[src/rtl/charge_stage_sequencer_if.sv]
// Charge sequencer bus: host-side controls and measurements in, charger controls and status out.
// The sequencer uses the slave modport; the driving side uses master.
interface charge_stage_sequencer_if;
  logic       start;
  logic       stop;
  logic [7:0] battery_level;
  logic [7:0] voltage;
  logic       overcharge_alert;
  logic       fault_clear;
  logic       charge_en;
  logic [1:0] current_sel;
  logic [2:0] state;
  logic       charge_done;
  logic       fault;
  logic [1:0] fault_code;

  modport slave (
    input  start, stop, battery_level, voltage, overcharge_alert, fault_clear,
    output charge_en, current_sel, state, charge_done, fault, fault_code
  );

  modport master (
    output start, stop, battery_level, voltage, overcharge_alert, fault_clear,
    input  charge_en, current_sel, state, charge_done, fault, fault_code
  );
endinterface

[src/rtl/charge_stage_sequencer.sv]
// Multi-stage charge sequencer: trickle (PRE), bulk (constant current) and taper (constant
// voltage), with a DONE hold and a latched FAULT state.
// Compile-time option STAGE_TIMEOUT_EN builds the per-stage timer and the timeout fault
// (code 10); without it no timer exists and timeout never fires.
module charge_stage_sequencer #(
  parameter logic [7:0]  LOW_LEVEL      = 8'd20,
  parameter logic [7:0]  HEALTHY_LEVEL  = 8'd80,
  parameter logic [7:0]  FULL_LEVEL     = 8'd100,
  parameter logic [7:0]  CV_VOLTAGE     = 8'd240,
  parameter logic [7:0]  RECHARGE_LEVEL = 8'd95,
  parameter int unsigned FULL_HOLD      = 16,
  parameter int unsigned TIMEOUT_CYCLES = 1000,
  parameter int unsigned TMR_W          = 16
) (
  input logic                     clk_i,
  input logic                     reset_i,
  charge_stage_sequencer_if.slave bus_io
);

  typedef enum logic [2:0] {
    StIdle  = 3'd0,
    StPre   = 3'd1,
    StBulk  = 3'd2,
    StTaper = 3'd3,
    StDone  = 3'd4,
    StFault = 3'd5
  } state_e;

  localparam int unsigned HoldW = (FULL_HOLD > 1) ? $clog2(FULL_HOLD) : 1;
  localparam logic [HoldW-1:0] HoldLast = HoldW'(FULL_HOLD - 1);

  localparam logic [1:0] CodeNone   = 2'b00;
  localparam logic [1:0] CodeOver   = 2'b01;
  localparam logic [1:0] CodeTime   = 2'b10;
  localparam logic [1:0] CodeSensor = 2'b11;

  state_e           state_q, state_d;
  logic [1:0]       code_q, code_d;
  logic [HoldW-1:0] hold_q, hold_d;
  logic             timeout;

  logic       charge_en_q, charge_en_d;
  logic [1:0] current_sel_q, current_sel_d;
  logic       charge_done_q, charge_done_d;
  logic       fault_q, fault_d;

  // Stage chosen when charging (re)starts, based purely on the present level.
  function automatic state_e entry_sel(logic [7:0] lvl);
    if (lvl < LOW_LEVEL) begin
      return StPre;
    end else if (lvl < HEALTHY_LEVEL) begin
      return StBulk;
    end else if (lvl < FULL_LEVEL) begin
      return StTaper;
    end
    return StDone;
  endfunction

`ifdef STAGE_TIMEOUT_EN
  localparam logic [TMR_W-1:0] TmrLast = TMR_W'(TIMEOUT_CYCLES - 1);
  localparam logic [TMR_W-1:0] TmrMax  = '1;

  logic [TMR_W-1:0] tmr_q, tmr_d;

  // Stage timer next value: restart on any state change, count (saturating) while charging.
  always_comb begin
    tmr_d = tmr_q;
    if (state_d != state_q) begin
      tmr_d = '0;
    end else if ((state_q == StPre || state_q == StBulk || state_q == StTaper) &&
                 (tmr_q != TmrMax)) begin
      tmr_d = tmr_q + 1'b1;
    end
  end

  // Stage timer register.
  always_ff @(posedge clk_i) begin
    if (reset_i) begin
      tmr_q <= '0;
    end else begin
      tmr_q <= tmr_d;
    end
  end

  assign timeout = (tmr_q == TmrLast);
`else
  logic [TMR_W-1:0] unused_tmr_cfg;
  assign unused_tmr_cfg = TMR_W'(TIMEOUT_CYCLES);
  assign timeout        = 1'b0;
`endif

  // Next-state, fault code and taper hold counter.
  always_comb begin
    state_d = state_q;
    code_d  = code_q;
    hold_d  = '0;
    case (state_q)
      StIdle: begin
        if (bus_io.overcharge_alert) begin
          state_d = StFault;
          code_d  = CodeOver;
        end else if (bus_io.start && !bus_io.stop) begin
          state_d = entry_sel(bus_io.battery_level);
        end
      end
      StPre, StBulk, StTaper, StDone: begin
        if (bus_io.overcharge_alert) begin
          state_d = StFault;
          code_d  = CodeOver;
        end else if (bus_io.battery_level > FULL_LEVEL) begin
          state_d = StFault;
          code_d  = CodeSensor;
        end else if (bus_io.stop) begin
          state_d = StIdle;
        end else if (timeout && (state_q != StDone)) begin
          state_d = StFault;
          code_d  = CodeTime;
        end else if (state_q == StPre) begin
          if (bus_io.battery_level >= LOW_LEVEL) state_d = StBulk;
        end else if (state_q == StBulk) begin
          if ((bus_io.battery_level >= HEALTHY_LEVEL) || (bus_io.voltage >= CV_VOLTAGE)) begin
            state_d = StTaper;
          end
        end else if (state_q == StTaper) begin
          // Count consecutive full cycles; the FULL_HOLD-th one completes the charge.
          if (bus_io.battery_level == FULL_LEVEL) begin
            if (hold_q == HoldLast) begin
              state_d = StDone;
            end else begin
              hold_d = hold_q + 1'b1;
            end
          end
        end else begin
          if (bus_io.battery_level < RECHARGE_LEVEL) begin
            state_d = entry_sel(bus_io.battery_level);
          end
        end
      end
      StFault: begin
        if (bus_io.fault_clear && !bus_io.overcharge_alert) begin
          state_d = StIdle;
          code_d  = CodeNone;
        end
      end
      default: state_d = StIdle;
    endcase
  end

  // Output decode from the next state so outputs change on the same edge as state.
  always_comb begin
    charge_en_d   = 1'b0;
    current_sel_d = 2'b00;
    charge_done_d = 1'b0;
    fault_d       = 1'b0;
    case (state_d)
      StPre: begin
        charge_en_d   = 1'b1;
        current_sel_d = 2'b01;
      end
      StBulk: begin
        charge_en_d   = 1'b1;
        current_sel_d = 2'b10;
      end
      StTaper: begin
        charge_en_d   = 1'b1;
        current_sel_d = 2'b11;
      end
      StDone:  charge_done_d = 1'b1;
      StFault: fault_d = 1'b1;
      default: ;
    endcase
  end

  // State, code, hold counter and registered outputs.
  always_ff @(posedge clk_i) begin
    if (reset_i) begin
      state_q       <= StIdle;
      code_q        <= CodeNone;
      hold_q        <= '0;
      charge_en_q   <= 1'b0;
      current_sel_q <= 2'b00;
      charge_done_q <= 1'b0;
      fault_q       <= 1'b0;
    end else begin
      state_q       <= state_d;
      code_q        <= code_d;
      hold_q        <= hold_d;
      charge_en_q   <= charge_en_d;
      current_sel_q <= current_sel_d;
      charge_done_q <= charge_done_d;
      fault_q       <= fault_d;
    end
  end

  assign bus_io.state       = state_q;
  assign bus_io.fault_code  = code_q;
  assign bus_io.charge_en   = charge_en_q;
  assign bus_io.current_sel = current_sel_q;
  assign bus_io.charge_done = charge_done_q;
  assign bus_io.fault       = fault_q;

endmodule

[src/flat_wrapper.sv]
// flat-port wrapper written by rule: the top's interface ports become plain ports
module charge_stage_sequencer_flat 
#(
  parameter logic [7:0]  LOW_LEVEL      = 8'd20,
  parameter logic [7:0]  HEALTHY_LEVEL  = 8'd80,
  parameter logic [7:0]  FULL_LEVEL     = 8'd100,
  parameter logic [7:0]  CV_VOLTAGE     = 8'd240,
  parameter logic [7:0]  RECHARGE_LEVEL = 8'd95,
  parameter int unsigned FULL_HOLD      = 16,
  parameter int unsigned TIMEOUT_CYCLES = 1000,
  parameter int unsigned TMR_W          = 16
)
  (clk_i, reset_i, bus_io_start, bus_io_stop, bus_io_battery_level, bus_io_voltage, bus_io_overcharge_alert, bus_io_fault_clear, bus_io_charge_en, bus_io_current_sel, bus_io_state, bus_io_charge_done, bus_io_fault, bus_io_fault_code);
  charge_stage_sequencer_if bus_io_i ();
  input logic clk_i;
  input logic reset_i;
  input wire logic [$bits(bus_io_i.start)-1:0] bus_io_start;
  input wire logic [$bits(bus_io_i.stop)-1:0] bus_io_stop;
  input wire logic [$bits(bus_io_i.battery_level)-1:0] bus_io_battery_level;
  input wire logic [$bits(bus_io_i.voltage)-1:0] bus_io_voltage;
  input wire logic [$bits(bus_io_i.overcharge_alert)-1:0] bus_io_overcharge_alert;
  input wire logic [$bits(bus_io_i.fault_clear)-1:0] bus_io_fault_clear;
  output wire logic [$bits(bus_io_i.charge_en)-1:0] bus_io_charge_en;
  output wire logic [$bits(bus_io_i.current_sel)-1:0] bus_io_current_sel;
  output wire logic [$bits(bus_io_i.state)-1:0] bus_io_state;
  output wire logic [$bits(bus_io_i.charge_done)-1:0] bus_io_charge_done;
  output wire logic [$bits(bus_io_i.fault)-1:0] bus_io_fault;
  output wire logic [$bits(bus_io_i.fault_code)-1:0] bus_io_fault_code;
  assign bus_io_i.start = bus_io_start;
  assign bus_io_i.stop = bus_io_stop;
  assign bus_io_i.battery_level = bus_io_battery_level;
  assign bus_io_i.voltage = bus_io_voltage;
  assign bus_io_i.overcharge_alert = bus_io_overcharge_alert;
  assign bus_io_i.fault_clear = bus_io_fault_clear;
  assign bus_io_charge_en = bus_io_i.charge_en;
  assign bus_io_current_sel = bus_io_i.current_sel;
  assign bus_io_state = bus_io_i.state;
  assign bus_io_charge_done = bus_io_i.charge_done;
  assign bus_io_fault = bus_io_i.fault;
  assign bus_io_fault_code = bus_io_i.fault_code;
  charge_stage_sequencer #(.LOW_LEVEL(LOW_LEVEL), .HEALTHY_LEVEL(HEALTHY_LEVEL), .FULL_LEVEL(FULL_LEVEL), .CV_VOLTAGE(CV_VOLTAGE), .RECHARGE_LEVEL(RECHARGE_LEVEL), .FULL_HOLD(FULL_HOLD), .TIMEOUT_CYCLES(TIMEOUT_CYCLES), .TMR_W(TMR_W)) u_core (.clk_i(clk_i), .reset_i(reset_i), .bus_io(bus_io_i));
endmodule
[config.mk]
export PLATFORM = asap7
export DESIGN_NAME = charge_stage_sequencer_flat
export DESIGN_NICKNAME = d
export VERILOG_FILES = /design/src/rtl/charge_stage_sequencer_if.sv /design/src/rtl/charge_stage_sequencer.sv /design/src/flat_wrapper.sv
export SDC_FILE = /design/constraint.sdc
export NUM_CORES = 1
export LEC_CHECK = 0
export BUFFER_PORTS_ARGS = -buffer_cell BUFx2_ASAP7_75t_R
export CAP_MARGIN = 10
export CORE_MARGIN = 1
export CORE_UTILIZATION = 56
export CORNER = BC
export DETAILED_ROUTE_END_ITERATION = 8
export PLACE_DENSITY = 0.93
export SKIP_CTS_REPAIR_TIMING = 1
export SYNTH_ARGS = -nofsm -noshare
export SYNTH_HDL_FRONTEND = slang
export SYNTH_SLANG_ARGS = --single-unit
export TNS_END_PERCENT = 5
[constraint.sdc]
# times in ps, capacitances in fF
create_clock -name clk_i -period 630 [get_ports clk_i]
set_input_delay 126 -clock clk_i [delete_from_list [all_inputs] [get_ports clk_i]]
set_output_delay 126 -clock clk_i [all_outputs]
set_load 2 [all_outputs]
Word level (Yosys, flattened, before mapping)
Index checks and enable logic that the tools add are counted.
{"block": "word_totals", "ff_bits": 14, "latchBits": 0, "mem_bits_rw": 0, "romBits": 0, "input_bits": 22, "out_inout_bits": 10, "elab_cells": 88, "mem_count": 0}
{"block": "classes", "addsub": 1, "multipliers": 0, "n_div": 0, "order_cmp": 8, "n_eq_ne": 15, "n_shift": 0, "mux": 43, "n_bitwise": 3, "n_reduce_logical": 11}
{"cell": "$mux 3", "count": 19}
{"cell": "$lt 8x7->1 const B", "count": 3}
{"cell": "$mux 1", "count": 17}
{"cell": "$eq 3x2->1 const B", "count": 4}
{"cell": "$eq 3x3->1 const B", "count": 4}
{"cell": "$pmux 2 s3", "count": 2}
{"cell": "$reduce_or 10->1", "count": 1}
{"cell": "$pmux 3 s3", "count": 1}
{"cell": "$eq 8x7->1 const B", "count": 1}
{"cell": "$ge 8x5->1 const B", "count": 1}
{"cell": "$ge 8x7->1 const B", "count": 1}
{"cell": "$ge 8x8->1 const B", "count": 1}
{"cell": "$gt 8x7->1 const B", "count": 1}
{"cell": "$lt 8x5->1 const B", "count": 1}
{"cell": "$mux 2", "count": 4}
{"cell": "$eq 3x1->1 const B", "count": 2}
{"cell": "$add 4x1->4 const B", "count": 1}
{"cell": "$eq 4x4->1 const B", "count": 1}
{"cell": "$reduce_and 4->1", "count": 1}
{"cell": "$reduce_or 4->1", "count": 1}
{"cell": "$logic_not 3->1", "count": 1}
{"cell": "$ne 3x2->1 const B", "count": 1}
{"cell": "$not 1->1", "count": 3}
{"cell": "$reduce_bool 3->1", "count": 1}
{"cell": "other kinds (6)", "count": 8}

Longest topological paths before layout
Gate-level depths: netlist of the first run.
{"block": "depth", "word_depth": 24, "depth_mapped": 8, "depth_no_buf": 7}

Least setup slack after synthesis of the first run
OpenSTA, ideal clock, no wires.
{"block": "synth_path", "kind": "in2reg", "from": "input port bus_io_battery_level[7]", "to": "register u_core.charge_en_q (netlist: u_core.bus_io.charge_en)", "setup_ps": 7.2, "arrival_ps": 302.2, "required_ps": 622.8, "setup_slack_ps": 320.6, "cell_stages": 8, "path_buffers": 1, "path_cell_list": "BUFx6f OR2x2 OR5x2 OR3x1 AO21x1 OA211x2 AND2x4 AO21x2"}
{"block": "synth_between", "elab_chain_cells": 24, "word_cells_on_any_way": 45, "classes_between": "order compare (7); eq/ne (4); mux (32); reduce/logical (2)"}
{"element": "start, declared", "line_no": "flat_wrapper.sv:19", "rtl": "input wire logic [$bits(bus_io_i.battery_level)-1:0] bus_io_battery_level;"}
{"element": "$lt 8x7->1", "line_no": "charge_stage_sequencer.sv:53", "rtl": "end else if (lvl < FULL_LEVEL) begin"}
{"element": "$mux 1", "line_no": "charge_stage_sequencer.sv:53"}
{"element": "$mux 1", "line_no": "charge_stage_sequencer.sv:51", "rtl": "end else if (lvl < HEALTHY_LEVEL) begin"}
{"element": "$mux 1", "line_no": "charge_stage_sequencer.sv:49", "rtl": "if (lvl < LOW_LEVEL) begin"}
{"element": "$mux 1", "line_no": "charge_stage_sequencer.sv:134", "rtl": "if (bus_io.battery_level < RECHARGE_LEVEL) begin"}
{"element": "$mux 1", "line_no": "charge_stage_sequencer.sv:124", "rtl": "end else if (state_q == StTaper) begin"}
{"element": "$mux 1", "line_no": "charge_stage_sequencer.sv:120", "rtl": "end else if (state_q == StBulk) begin"}
{"element": "$mux 1", "line_no": "charge_stage_sequencer.sv:118", "rtl": "end else if (state_q == StPre) begin"}
{"element": "[8 not listed]"}
{"element": "$mux 3", "line_no": "charge_stage_sequencer.sv:118"}
{"element": "$mux 3", "line_no": "charge_stage_sequencer.sv:113", "rtl": "end else if (bus_io.stop) begin"}
{"element": "$mux 3", "line_no": "charge_stage_sequencer.sv:110", "rtl": "end else if (bus_io.battery_level > FULL_LEVEL) begin"}
{"element": "$mux 3", "line_no": "charge_stage_sequencer.sv:107", "rtl": "if (bus_io.overcharge_alert) begin"}
{"element": "$pmux 3 s3 *", "line_no": "charge_stage_sequencer.sv:97", "rtl": "case (state_q)"}
{"element": "$eq 3x1->1 or $eq 3x2->1 (tied branches)", "line_no": "charge_stage_sequencer.sv:155", "rtl": "case (state_d)"}
{"element": "$reduce_or 3->1 (no source line) *"}
{"element": "$mux 1 *", "line_no": "charge_stage_sequencer.sv:155"}
{"element": "end signal, assigned", "line_no": "charge_stage_sequencer.sv:188", "rtl": "charge_en_q <= charge_en_d;"}
{"element": "end, declared", "line_no": "charge_stage_sequencer.sv:42", "rtl": "logic charge_en_q, charge_en_d;"}
Every way passes the cells marked *; elsewhere a longest branch is shown, timed or not. The select of a mux whose other input is x is not followed.
A chain may end at the register's enable or synchronous reset.

Worst setup path after layout of the first run
Ends and elaborated chain as after synthesis.

==> flow_metrics.env, run 1 <==
export IMPL_status="completed"
export IMPL_rsz0062_at_grt="no"
export IMPL_io_pins=32
export IMPL_die_x_um=7.06
export IMPL_synth_simple_gate_area_share_pct=33.4
export IMPL_postSynthCellCount=122
export IMPL_layout_commonest_cell="BUFx2"
export IMPL_ir_worst_vdd_mv=5.29
export IMPL_ys_seq_elements=14
export IMPL_synth_fa_ha_area_share_pct=0
export IMPL_path_class="input port to register"
export IMPL_core_um2=24.4
export IMPL_drive_above_1_share_pct=43.2
export IMPL_maxSlewViolCount=0
export IMPL_clockPowerShare_pct=11.8
export IMPL_worst_pin_slew_ps=58.0
export IMPL_hp_class="register to register"
export IMPL_async_flop_share_pct=0
export IMPL_synth_area_top_cells="DFFHQNx1, AO21x1, INVx1"
export IMPL_p_int_mw=0.110
export IMPL_grt_max_degree=11
export IMPL_clockBufferDepth=2
export IMPL_synth_area_um2=14.3
export IMPL_syn_area_per_cell_um2=0.117
export IMPL_grt_pass1_wl_um=462
export IMPL_synth_xor_area_share_pct=2.24
export IMPL_setup_tns_ps=0
export IMPL_critPathLaunchType="input port"
export IMPL_fmax_ghz=3.42
export IMPL_power_mw=0.180
export IMPL_ant_nets=0
export IMPL_ys_warn_count=1
export IMPL_ys_seq_area_share_pct=28.5
export IMPL_via_count=1125
export IMPL_cts_made_buffers=3
export IMPL_p_per_area_nw_per_um2=10500
export IMPL_synth_top_area_cell="DFFHQNx1"
export IMPL_synth_comb_area_leader="simple AND/OR/NAND/NOR gates"
export IMPL_antenna_cells=0
export IMPL_leakage_nw=10.2
export IMPL_syn_nets=144
export IMPL_relSlewSlack_pct=81.9
export IMPL_drv_cap=0
export IMPL_hold_violations=0
export IMPL_combPwrFrac_pct=55.9
export IMPL_power_switching_mw=0.0701
export IMPL_period_minus_slack_ps=293
export IMPL_synth_top_cell_area_share_pct=28.5
export IMPL_fin_skew_ps=2.15
export IMPL_dp_final_hpwl_um=223
export IMPL_cts_num_sinks=14
export IMPL_arrival_ps=323
export IMPL_start_util_pct=58.7
export IMPL_p_seq_share_pct=32.4
export IMPL_num_rows=18
export IMPL_fin_crit_sh_pct=46.5
export IMPL_dieHeight_um=7.06
export IMPL_final_cell_mix="BUFx2, INVx1, DFFHQNx1"
export IMPL_portBuffers=27
export IMPL_gr_total_overflow=0
export IMPL_clk_latency_ps=31
export IMPL_cts_max_level=1
export IMPL_synth_distinct_cells=33
export IMPL_cts_tree="done"
export IMPL_setup_viol=0
export IMPL_drc=0
export IMPL_synthToLayoutAreaGrowth_pct=19.8
export IMPL_viasPerCell=6.11
export IMPL_p_sw_share_pct=38.9
export IMPL_cp_max_fo=9
export IMPL_wire_per_inst_um=1.40
export IMPL_final_nets=171
export IMPL_grt_total_usage_pct=7.08
export IMPL_dr_first_iter_drc_count=24
export IMPL_grt_pass1_vias=1149
export IMPL_routed_wl_um=258
export IMPL_root_buffer="BUFx2"
export IMPL_die_area_um2=49.8
export IMPL_worst_ep_required_time_ps=660
export IMPL_pre_cts_ws_ps=302
export IMPL_end_kind="register"
export IMPL_dr_pass1_iters=3
export IMPL_place_gp_congestion=0.509
export IMPL_synth_main_ff_cell="DFFHQNx1"
export IMPL_fin_ws_ps=337
export IMPL_synth_compound_area_share_pct=27.0
export IMPL_clk_pin_slew_ps=19
export IMPL_fin_util_pct=70.3
## flip-flops by register name (all words and copies together) (netlist names)
register	flops
u_core.bus_io.charge_done	1
u_core.bus_io.current_sel	2
u_core.bus_io.state	3
u_core.bus_io.charge_en	1
u_core.hold_q	4
u_core.bus_io.fault	1
u_core.bus_io.fault_code	2
## critical path: stages
cell	delay [ps]
BUFx2	20
OR2x2	20
OR5x2	46
OR3x1	26
AO21x1	16
OA211x2	32
AND2x4	17
AO21x2	16
## through the flow
stage                     area, µm²  hold WS [ps]  std cells
after CTS                      17.1          45.8        184
after detailed placement       16.8          45.5        180
after global routing           17.1          47.6        184
final                          17.1          45.5        184
after global placement         16.8          44.8        180
after floorplan                14.3          43.9        122
## per-layer routing
metal	global-route usage (%)	routed length (µm)	part of all wire (%)	vias to the layer above
M1	-	-	-	473
M2	12.9	92	36	578
M3	16.2	134	52	64
M4	2.59	21	8.1	10
M5	2.56	9	3.5	0
M6	0	0	0	0
M7	0	0	0	-
## synth_stat cells, types with 2 or more instances
cell,instances
NAND2x1,6
INVx1,17
OR4x1,2
BUFx2,2
AND2x2,7
OA211x2,4
OA21x2,6
DFFHQNx1,14
NOR3x1,2
BUFx6f,2
OR2x2,5
OR2x4,2
NOR2x1,4
AND3x1,3
AOI21x1,6
OAI21x1,5
AO21x1,11
AND4x1,3
OR3x1,7
## power groups by stage
stage / Clock [mW] / Combinational, mW / Sequential (mW)
finish: 0.0212 / 0.101 / 0.0583
global route: 0.0227 / 0.106 / 0.0589
CTS: 0.0216 / 0.101 / 0.0582
detailed placement: 0 / 0.101 / 0.0596
global placement: 0 / 0.0996 / 0.0593
floorplan: 0 / 0.0918 / 0.0535
## cell type report
| type | instances | area (µm²) |
|---|---|---|
| clock buffers | 4 | 0.335 |
| fillers | 140 | 7.26 |
| inverters | 17 | 0.744 |
| multi-input cells | 86 | 8.97 |
| flip-flops and latches | 14 | 4.08 |
| well taps | 36 | 1.05 |
| repair buffers | 27 | 1.97 |
## cells by family after synthesis
family                    Yosys count
and+or+nand+nor                    48
AOI/OAI and AO/OA                  36
buffers and inverters              22
DFF                                14
xor gates and xnor gates            2
## final timing paths
kind         depth (start not counted)                                  to  slack (ps)                               from
min reg2reg                          2         u_core.hold_q[3]$_SDFF_PP0_          46        u_core.hold_q[3]$_SDFF_PP0_
max reg2reg                          7  u_core.bus_io.charge_en$_SDFF_PP0_         411  u_core.bus_io.state[2]$_SDFF_PP0_
max                                  8  u_core.bus_io.charge_en$_SDFF_PP0_         337            bus_io_battery_level[7]
min                                  2         u_core.hold_q[3]$_SDFF_PP0_          46        u_core.hold_q[3]$_SDFF_PP0_
Power figures use the tool's default switching activity.
==> run 2, diff against run 1 <==
--- a/config.mk
+++ b/config.mk
@@ -8,10 +8,10 @@
 export BUFFER_PORTS_ARGS = -buffer_cell BUFx2_ASAP7_75t_R
 export CAP_MARGIN = 10
 export CORE_MARGIN = 1
-export CORE_UTILIZATION = 56
+export CORE_UTILIZATION = 52
 export CORNER = BC
 export DETAILED_ROUTE_END_ITERATION = 8
-export PLACE_DENSITY = 0.93
+export PLACE_DENSITY = 0.88
 export SKIP_CTS_REPAIR_TIMING = 1
 export SYNTH_ARGS = -nofsm -noshare
 export SYNTH_HDL_FRONTEND = slang
==> constraint.sdc (replaced) <==
# times in ps, capacitances in fF
create_clock -name clk_i -period 290 [get_ports clk_i]
set_input_delay 58 -clock clk_i [delete_from_list [all_inputs] [get_ports clk_i]]
set_output_delay 58 -clock clk_i [all_outputs]
set_load 2 [all_outputs]
==> flow_metrics.env, run 2 (synthesis gave the netlist of run 1 again) <==
export IMPL_final_nets=171
export IMPL_worstPathCellList="BUFx2, OR2x2, OR5x2, OR3x1, AO21x1, OA211x2, AND2x4, AO21x2"
export IMPL_start_util_pct=53.8
export IMPL_regMostFlops="u_core.hold_q"
export IMPL_cp_max_fo=9
export IMPL_dp_final_hpwl_um=222
export IMPL_p_per_area_nw_per_um2=22900
export IMPL_maxSlewViolCount=0
export IMPL_ir_worst_vdd_mv=12.9
export IMPL_fin_crit_sh_pct=77.0
export IMPL_portBuffers=27
export IMPL_period_minus_slack_ps=223
export IMPL_drv_cap=0
export IMPL_leakage_nw=10.2
export IMPL_place_gp_congestion=0.482
export IMPL_fin_skew_ps=2.15
export IMPL_io_pins=32
export IMPL_crit_buf_inv=1
export IMPL_rsz0062_at_grt="no"
export IMPL_setup_tns_ps=0
export IMPL_clk_latency_ps=31
export IMPL_antenna_cells=0
export IMPL_viasPerCell=6.01
export IMPL_die_x_um=7.25
export IMPL_largest_register_ffs=4
export IMPL_arrival_ps=253
export IMPL_grt_pass1_vias=1123
export IMPL_final_cell_mix="BUFx2, INVx1, DFFHQNx1"
export IMPL_hold_violations=0
export IMPL_relSlewSlack_pct=81.3
export IMPL_hp_class="input port to register"
export IMPL_clockBufferDepth=2
export IMPL_max_stage_delay_ps=46
export IMPL_cts_tree="done"
export IMPL_cts_num_sinks=14
export IMPL_gr_total_overflow=0
export IMPL_fmax_ghz=4.48
export IMPL_layout_commonest_cell="BUFx2"
export IMPL_grt_max_degree=11
export IMPL_root_buffer="BUFx2"
export IMPL_worst_ep_required_time_ps=320
export IMPL_path_class="input port to register"
export IMPL_via_count=1117
export IMPL_clk_pin_slew_ps=19
export IMPL_num_rows=19
export IMPL_ant_nets=0
export IMPL_drc=0
export IMPL_synthToLayoutAreaGrowth_pct=20.2
export IMPL_fillerInstances=138
export IMPL_grt_pass1_wl_um=445
export IMPL_slowest_stage="OR5x2"
export IMPL_path_delay_family="simple AND/OR/NAND/NOR gates"
export IMPL_worst_pin_slew_ps=60.0
export IMPL_die_area_um2=52.5
export IMPL_dieHeight_um=7.25
export IMPL_cts_made_buffers=3
export IMPL_setup_viol=0
export IMPL_status="completed"
export IMPL_routed_wl_um=261
export IMPL_end_kind="register"
export IMPL_drive_above_1_share_pct=43.2
export IMPL_wire_per_inst_um=1.40
export IMPL_holdWs_ps=39.1
export IMPL_dr_pass1_iters=3
export IMPL_critPathLaunchType="input port"
export IMPL_cts_max_level=1
export IMPL_grt_total_usage_pct=6.67
export IMPL_core_um2=26.6
export IMPL_dr_first_iter_drc_count=24
[run 2: cell counts in the layout (fill, tap and decap cells not counted)]
No cell type changed its count.
[run 2: worst paths after layout]
check / from / end / slack, ps / depth (start not counted)
max: bus_io_battery_level[7] / u_core.bus_io.charge_en$_SDFF_PP0_ / 67 / 8
min: reset_i / u_core.bus_io.current_sel[1]$_SDFF_PP0_ / 39 / 2
max reg2reg: u_core.bus_io.state[0]$_SDFF_PP0_ / u_core.bus_io.charge_en$_SDFF_PP0_ / 68 / 7
min reg2reg: u_core.hold_q[3]$_SDFF_PP0_ / u_core.hold_q[3]$_SDFF_PP0_ / 46 / 2
[run 2: per-stage QoR]
step	utilization, %	power [mW]	instance area (µm²)	instances	setup slack, ps
final	64.7	0.394	17.2	186	66.7
after global routing	64.7	0.407	17.2	186	65.0
after CTS	64.7	0.395	17.2	186	68.0
after detailed placement	63.4	0.350	16.9	182	30.2
after global placement	63.4	0.346	16.9	182	31.1
after floorplan	-	0.316	14.3	122	48.6
[run 2: power breakdown]
| part | total, mW | internal (mW) | leakage [nW] | switching [mW] |
|---|---|---|---|---|
| logic | 0.220 | 0.109 | 7.75 | 0.111 |
| clock network | 0.0472 | 0.0223 | 0.217 | 0.0250 |
| registers | 0.126 | 0.108 | 2.27 | 0.0188 |
[run 2: area by class of cell]
class	instances	area, µm²	area share (%)
tap	38	1.11	6.44
inverter	17	0.744	4.32
multi-input combinational	86	8.97	52.1
timing repair buffer	27	1.97	11.4
clock buffer	4	0.335	1.95
sequential	14	4.08	23.7
[run 2: per-layer routing]
| layer | GRT usage (%) | wire length, µm | up-vias |
|---|---|---|---|
| M5 | 3.07 | 11 | 0 |
| M3 | 14.4 | 131 | 62 |
| M4 | 3.01 | 27 | 14 |
| M6 | 0 | 0 | 0 |
| M2 | 12.1 | 91 | 568 |
| M1 | - | - | 473 |
| M7 | 0 | 0 | - |
==> run 3, diff against run 2 <==
==> constraint.sdc (replaced) <==
# times in ps, capacitances in fF
create_clock -name clk_i -period 230 [get_ports clk_i]
set_input_delay 46 -clock clk_i [delete_from_list [all_inputs] [get_ports clk_i]]
set_output_delay 46 -clock clk_i [all_outputs]
set_load 2 [all_outputs]
==> flow_metrics.env, run 3 (synthesis gave the netlist of run 1 again) <==
export IMPL_cts_made_buffers=3
export IMPL_cts_tree="done"
export IMPL_place_gp_congestion=0.496
export IMPL_core_um2=26.6
export IMPL_cts_num_sinks=14
export IMPL_drive_above_1_share_pct=46.2
export IMPL_fin_crit_sh_pct=91.6
export IMPL_ant_nets=0
export IMPL_fin_skew_ps=1.85
export IMPL_grt_total_usage_pct=7.01
export IMPL_num_rows=19
export IMPL_relSlewSlack_pct=87.6
export IMPL_clk_latency_ps=31
export IMPL_dr_pass1_iters=4
export IMPL_setup_viol=0
export IMPL_period_minus_slack_ps=211
export IMPL_antenna_cells=0
export IMPL_final_cell_mix="BUFx2, INVx1, DFFHQNx1"
export IMPL_arrival_ps=241
export IMPL_dp_final_hpwl_um=234
export IMPL_layout_commonest_cell="BUFx2"
export IMPL_pre_cts_ws_ps=-10.3
export IMPL_root_buffer="BUFx2"
export IMPL_io_pins=32
export IMPL_cts_max_level=1
export IMPL_die_area_um2=52.5
export IMPL_ir_worst_vdd_mv=15.2
export IMPL_routed_wl_um=267
export IMPL_maxSlewViolCount=0
export IMPL_drv_cap=0
export IMPL_end_kind="register"
export IMPL_grt_pass1_wl_um=468
export IMPL_final_nets=179
export IMPL_clk_pin_slew_ps=19
export IMPL_setup_tns_ps=0
export IMPL_p_sw_share_pct=38.4
export IMPL_path_class="register to register"
export IMPL_rsz0062_at_grt="no"
export IMPL_dieHeight_um=7.25
export IMPL_viasPerCell=5.94
export IMPL_die_x_um=7.25
export IMPL_power_mw=0.512
export IMPL_p_per_area_nw_per_um2=28600
export IMPL_p_int_mw=0.315
export IMPL_regToRegStartpoint="u_core.bus_io.state[1]$_SDFF_PP0_"
export IMPL_combPwrFrac_pct=59.6
export IMPL_fin_ws_ps=19.4
export IMPL_p_seq_share_pct=29.0
export IMPL_hp_class="input port to register"
export IMPL_wire_per_inst_um=1.38
export IMPL_clockPowerShare_pct=11.4
export IMPL_start_util_pct=53.8
export IMPL_regMostFlops="u_core.hold_q"
export IMPL_hp_start="reset_i"
export IMPL_fillerInstances=152
export IMPL_leakage_nw=10.8
export IMPL_critPathLaunchType="register"
export IMPL_crit_path_start="u_core.bus_io.state[1]$_SDFF_PP0_"
export IMPL_synthToLayoutAreaGrowth_pct=25.0
export IMPL_grt_max_degree=9
export IMPL_portBuffers=27
export IMPL_status="completed"
export IMPL_grt_pass1_vias=1117
export IMPL_cp_max_fo=6
export IMPL_worst_ep_required_time_ps=261
export IMPL_fmax_ghz=4.75
export IMPL_via_count=1153
export IMPL_drc=0
export IMPL_gr_total_overflow=0
export IMPL_dr_first_iter_drc_count=25
export IMPL_worst_pin_slew_ps=39.7
export IMPL_hold_violations=0
export IMPL_power_switching_mw=0.197
export IMPL_largest_register_ffs=4
export IMPL_clockBufferDepth=2
-- run 3: cell types whose count changed in the layout (fill, tap and decap cells not counted) --
cell	delta
BUFx3	+8
-- run 3: final cells by class --
cell class	instances	area (µm²)	share of cell area [%]
inverters	17	0.744	4.15
flip-flops and latches	14	4.08	22.8
well taps	38	1.11	6.19
clock buffers	4	0.335	1.87
repair buffers	35	2.67	14.9
multi-input cells	86	8.97	50.1
-- run 3: power groups by stage --
| stage | Clock, mW | Combinational [mW] | Sequential (mW) |
|---|---|---|---|
| finish | 0.0585 | 0.305 | 0.148 |
| global route | 0.0605 | 0.320 | 0.150 |
| CTS | 0.0588 | 0.306 | 0.149 |
| detailed placement | 0 | 0.305 | 0.153 |
| global placement | 0 | 0.301 | 0.152 |
| floorplan | 0 | 0.252 | 0.147 |
-- run 3: worst max-delay path, cell delays in order (launching register included) --
cell and delay, ps:
DFFHQNx1 52, AND2x2 23, XNOR2x2 31, OR2x2 22
AO21x1 16, OA211x2 32, AND2x4 17, AO21x2 16
-- run 3: metrics by stage --
stage / utilization, % / instance area, µm² / cells / hold WS [ps]
2_1_floorplan: - / 14.3 / 122 / 43.9
3_3_place_gp: 66.1 / 17.6 / 190 / 44.8
3_5_place_dp: 66.1 / 17.6 / 190 / 45.6
4_1_cts: 67.3 / 17.9 / 194 / 26.9
5_1_grt: 67.3 / 17.9 / 194 / 26.4
6_report: 67.3 / 17.9 / 194 / 26.9
-- run 3: path summary, 6_finish.rpt --
| kind | to | slack, ps | cells past startpoint |
|---|---|---|---|
| worst max register to register | u_core.bus_io.charge_en$_SDFF_PP0_ | 19 | 7 |
| worst min register to register | u_core.hold_q[3]$_SDFF_PP0_ | 46 | 2 |
| worst max-delay path | u_core.bus_io.charge_en$_SDFF_PP0_ | 19 | 7 |
| worst min-delay path | u_core.bus_io.current_sel[1]$_SDFF_PP0_ | 27 | 2 |
-- run 3: routing by layer --
metal	global-route usage (%)	routed length, µm
M4	3.66	29
M6	0	0
M3	16.0	141
M5	2.24	8
M7	0	0
M2	12.2	88
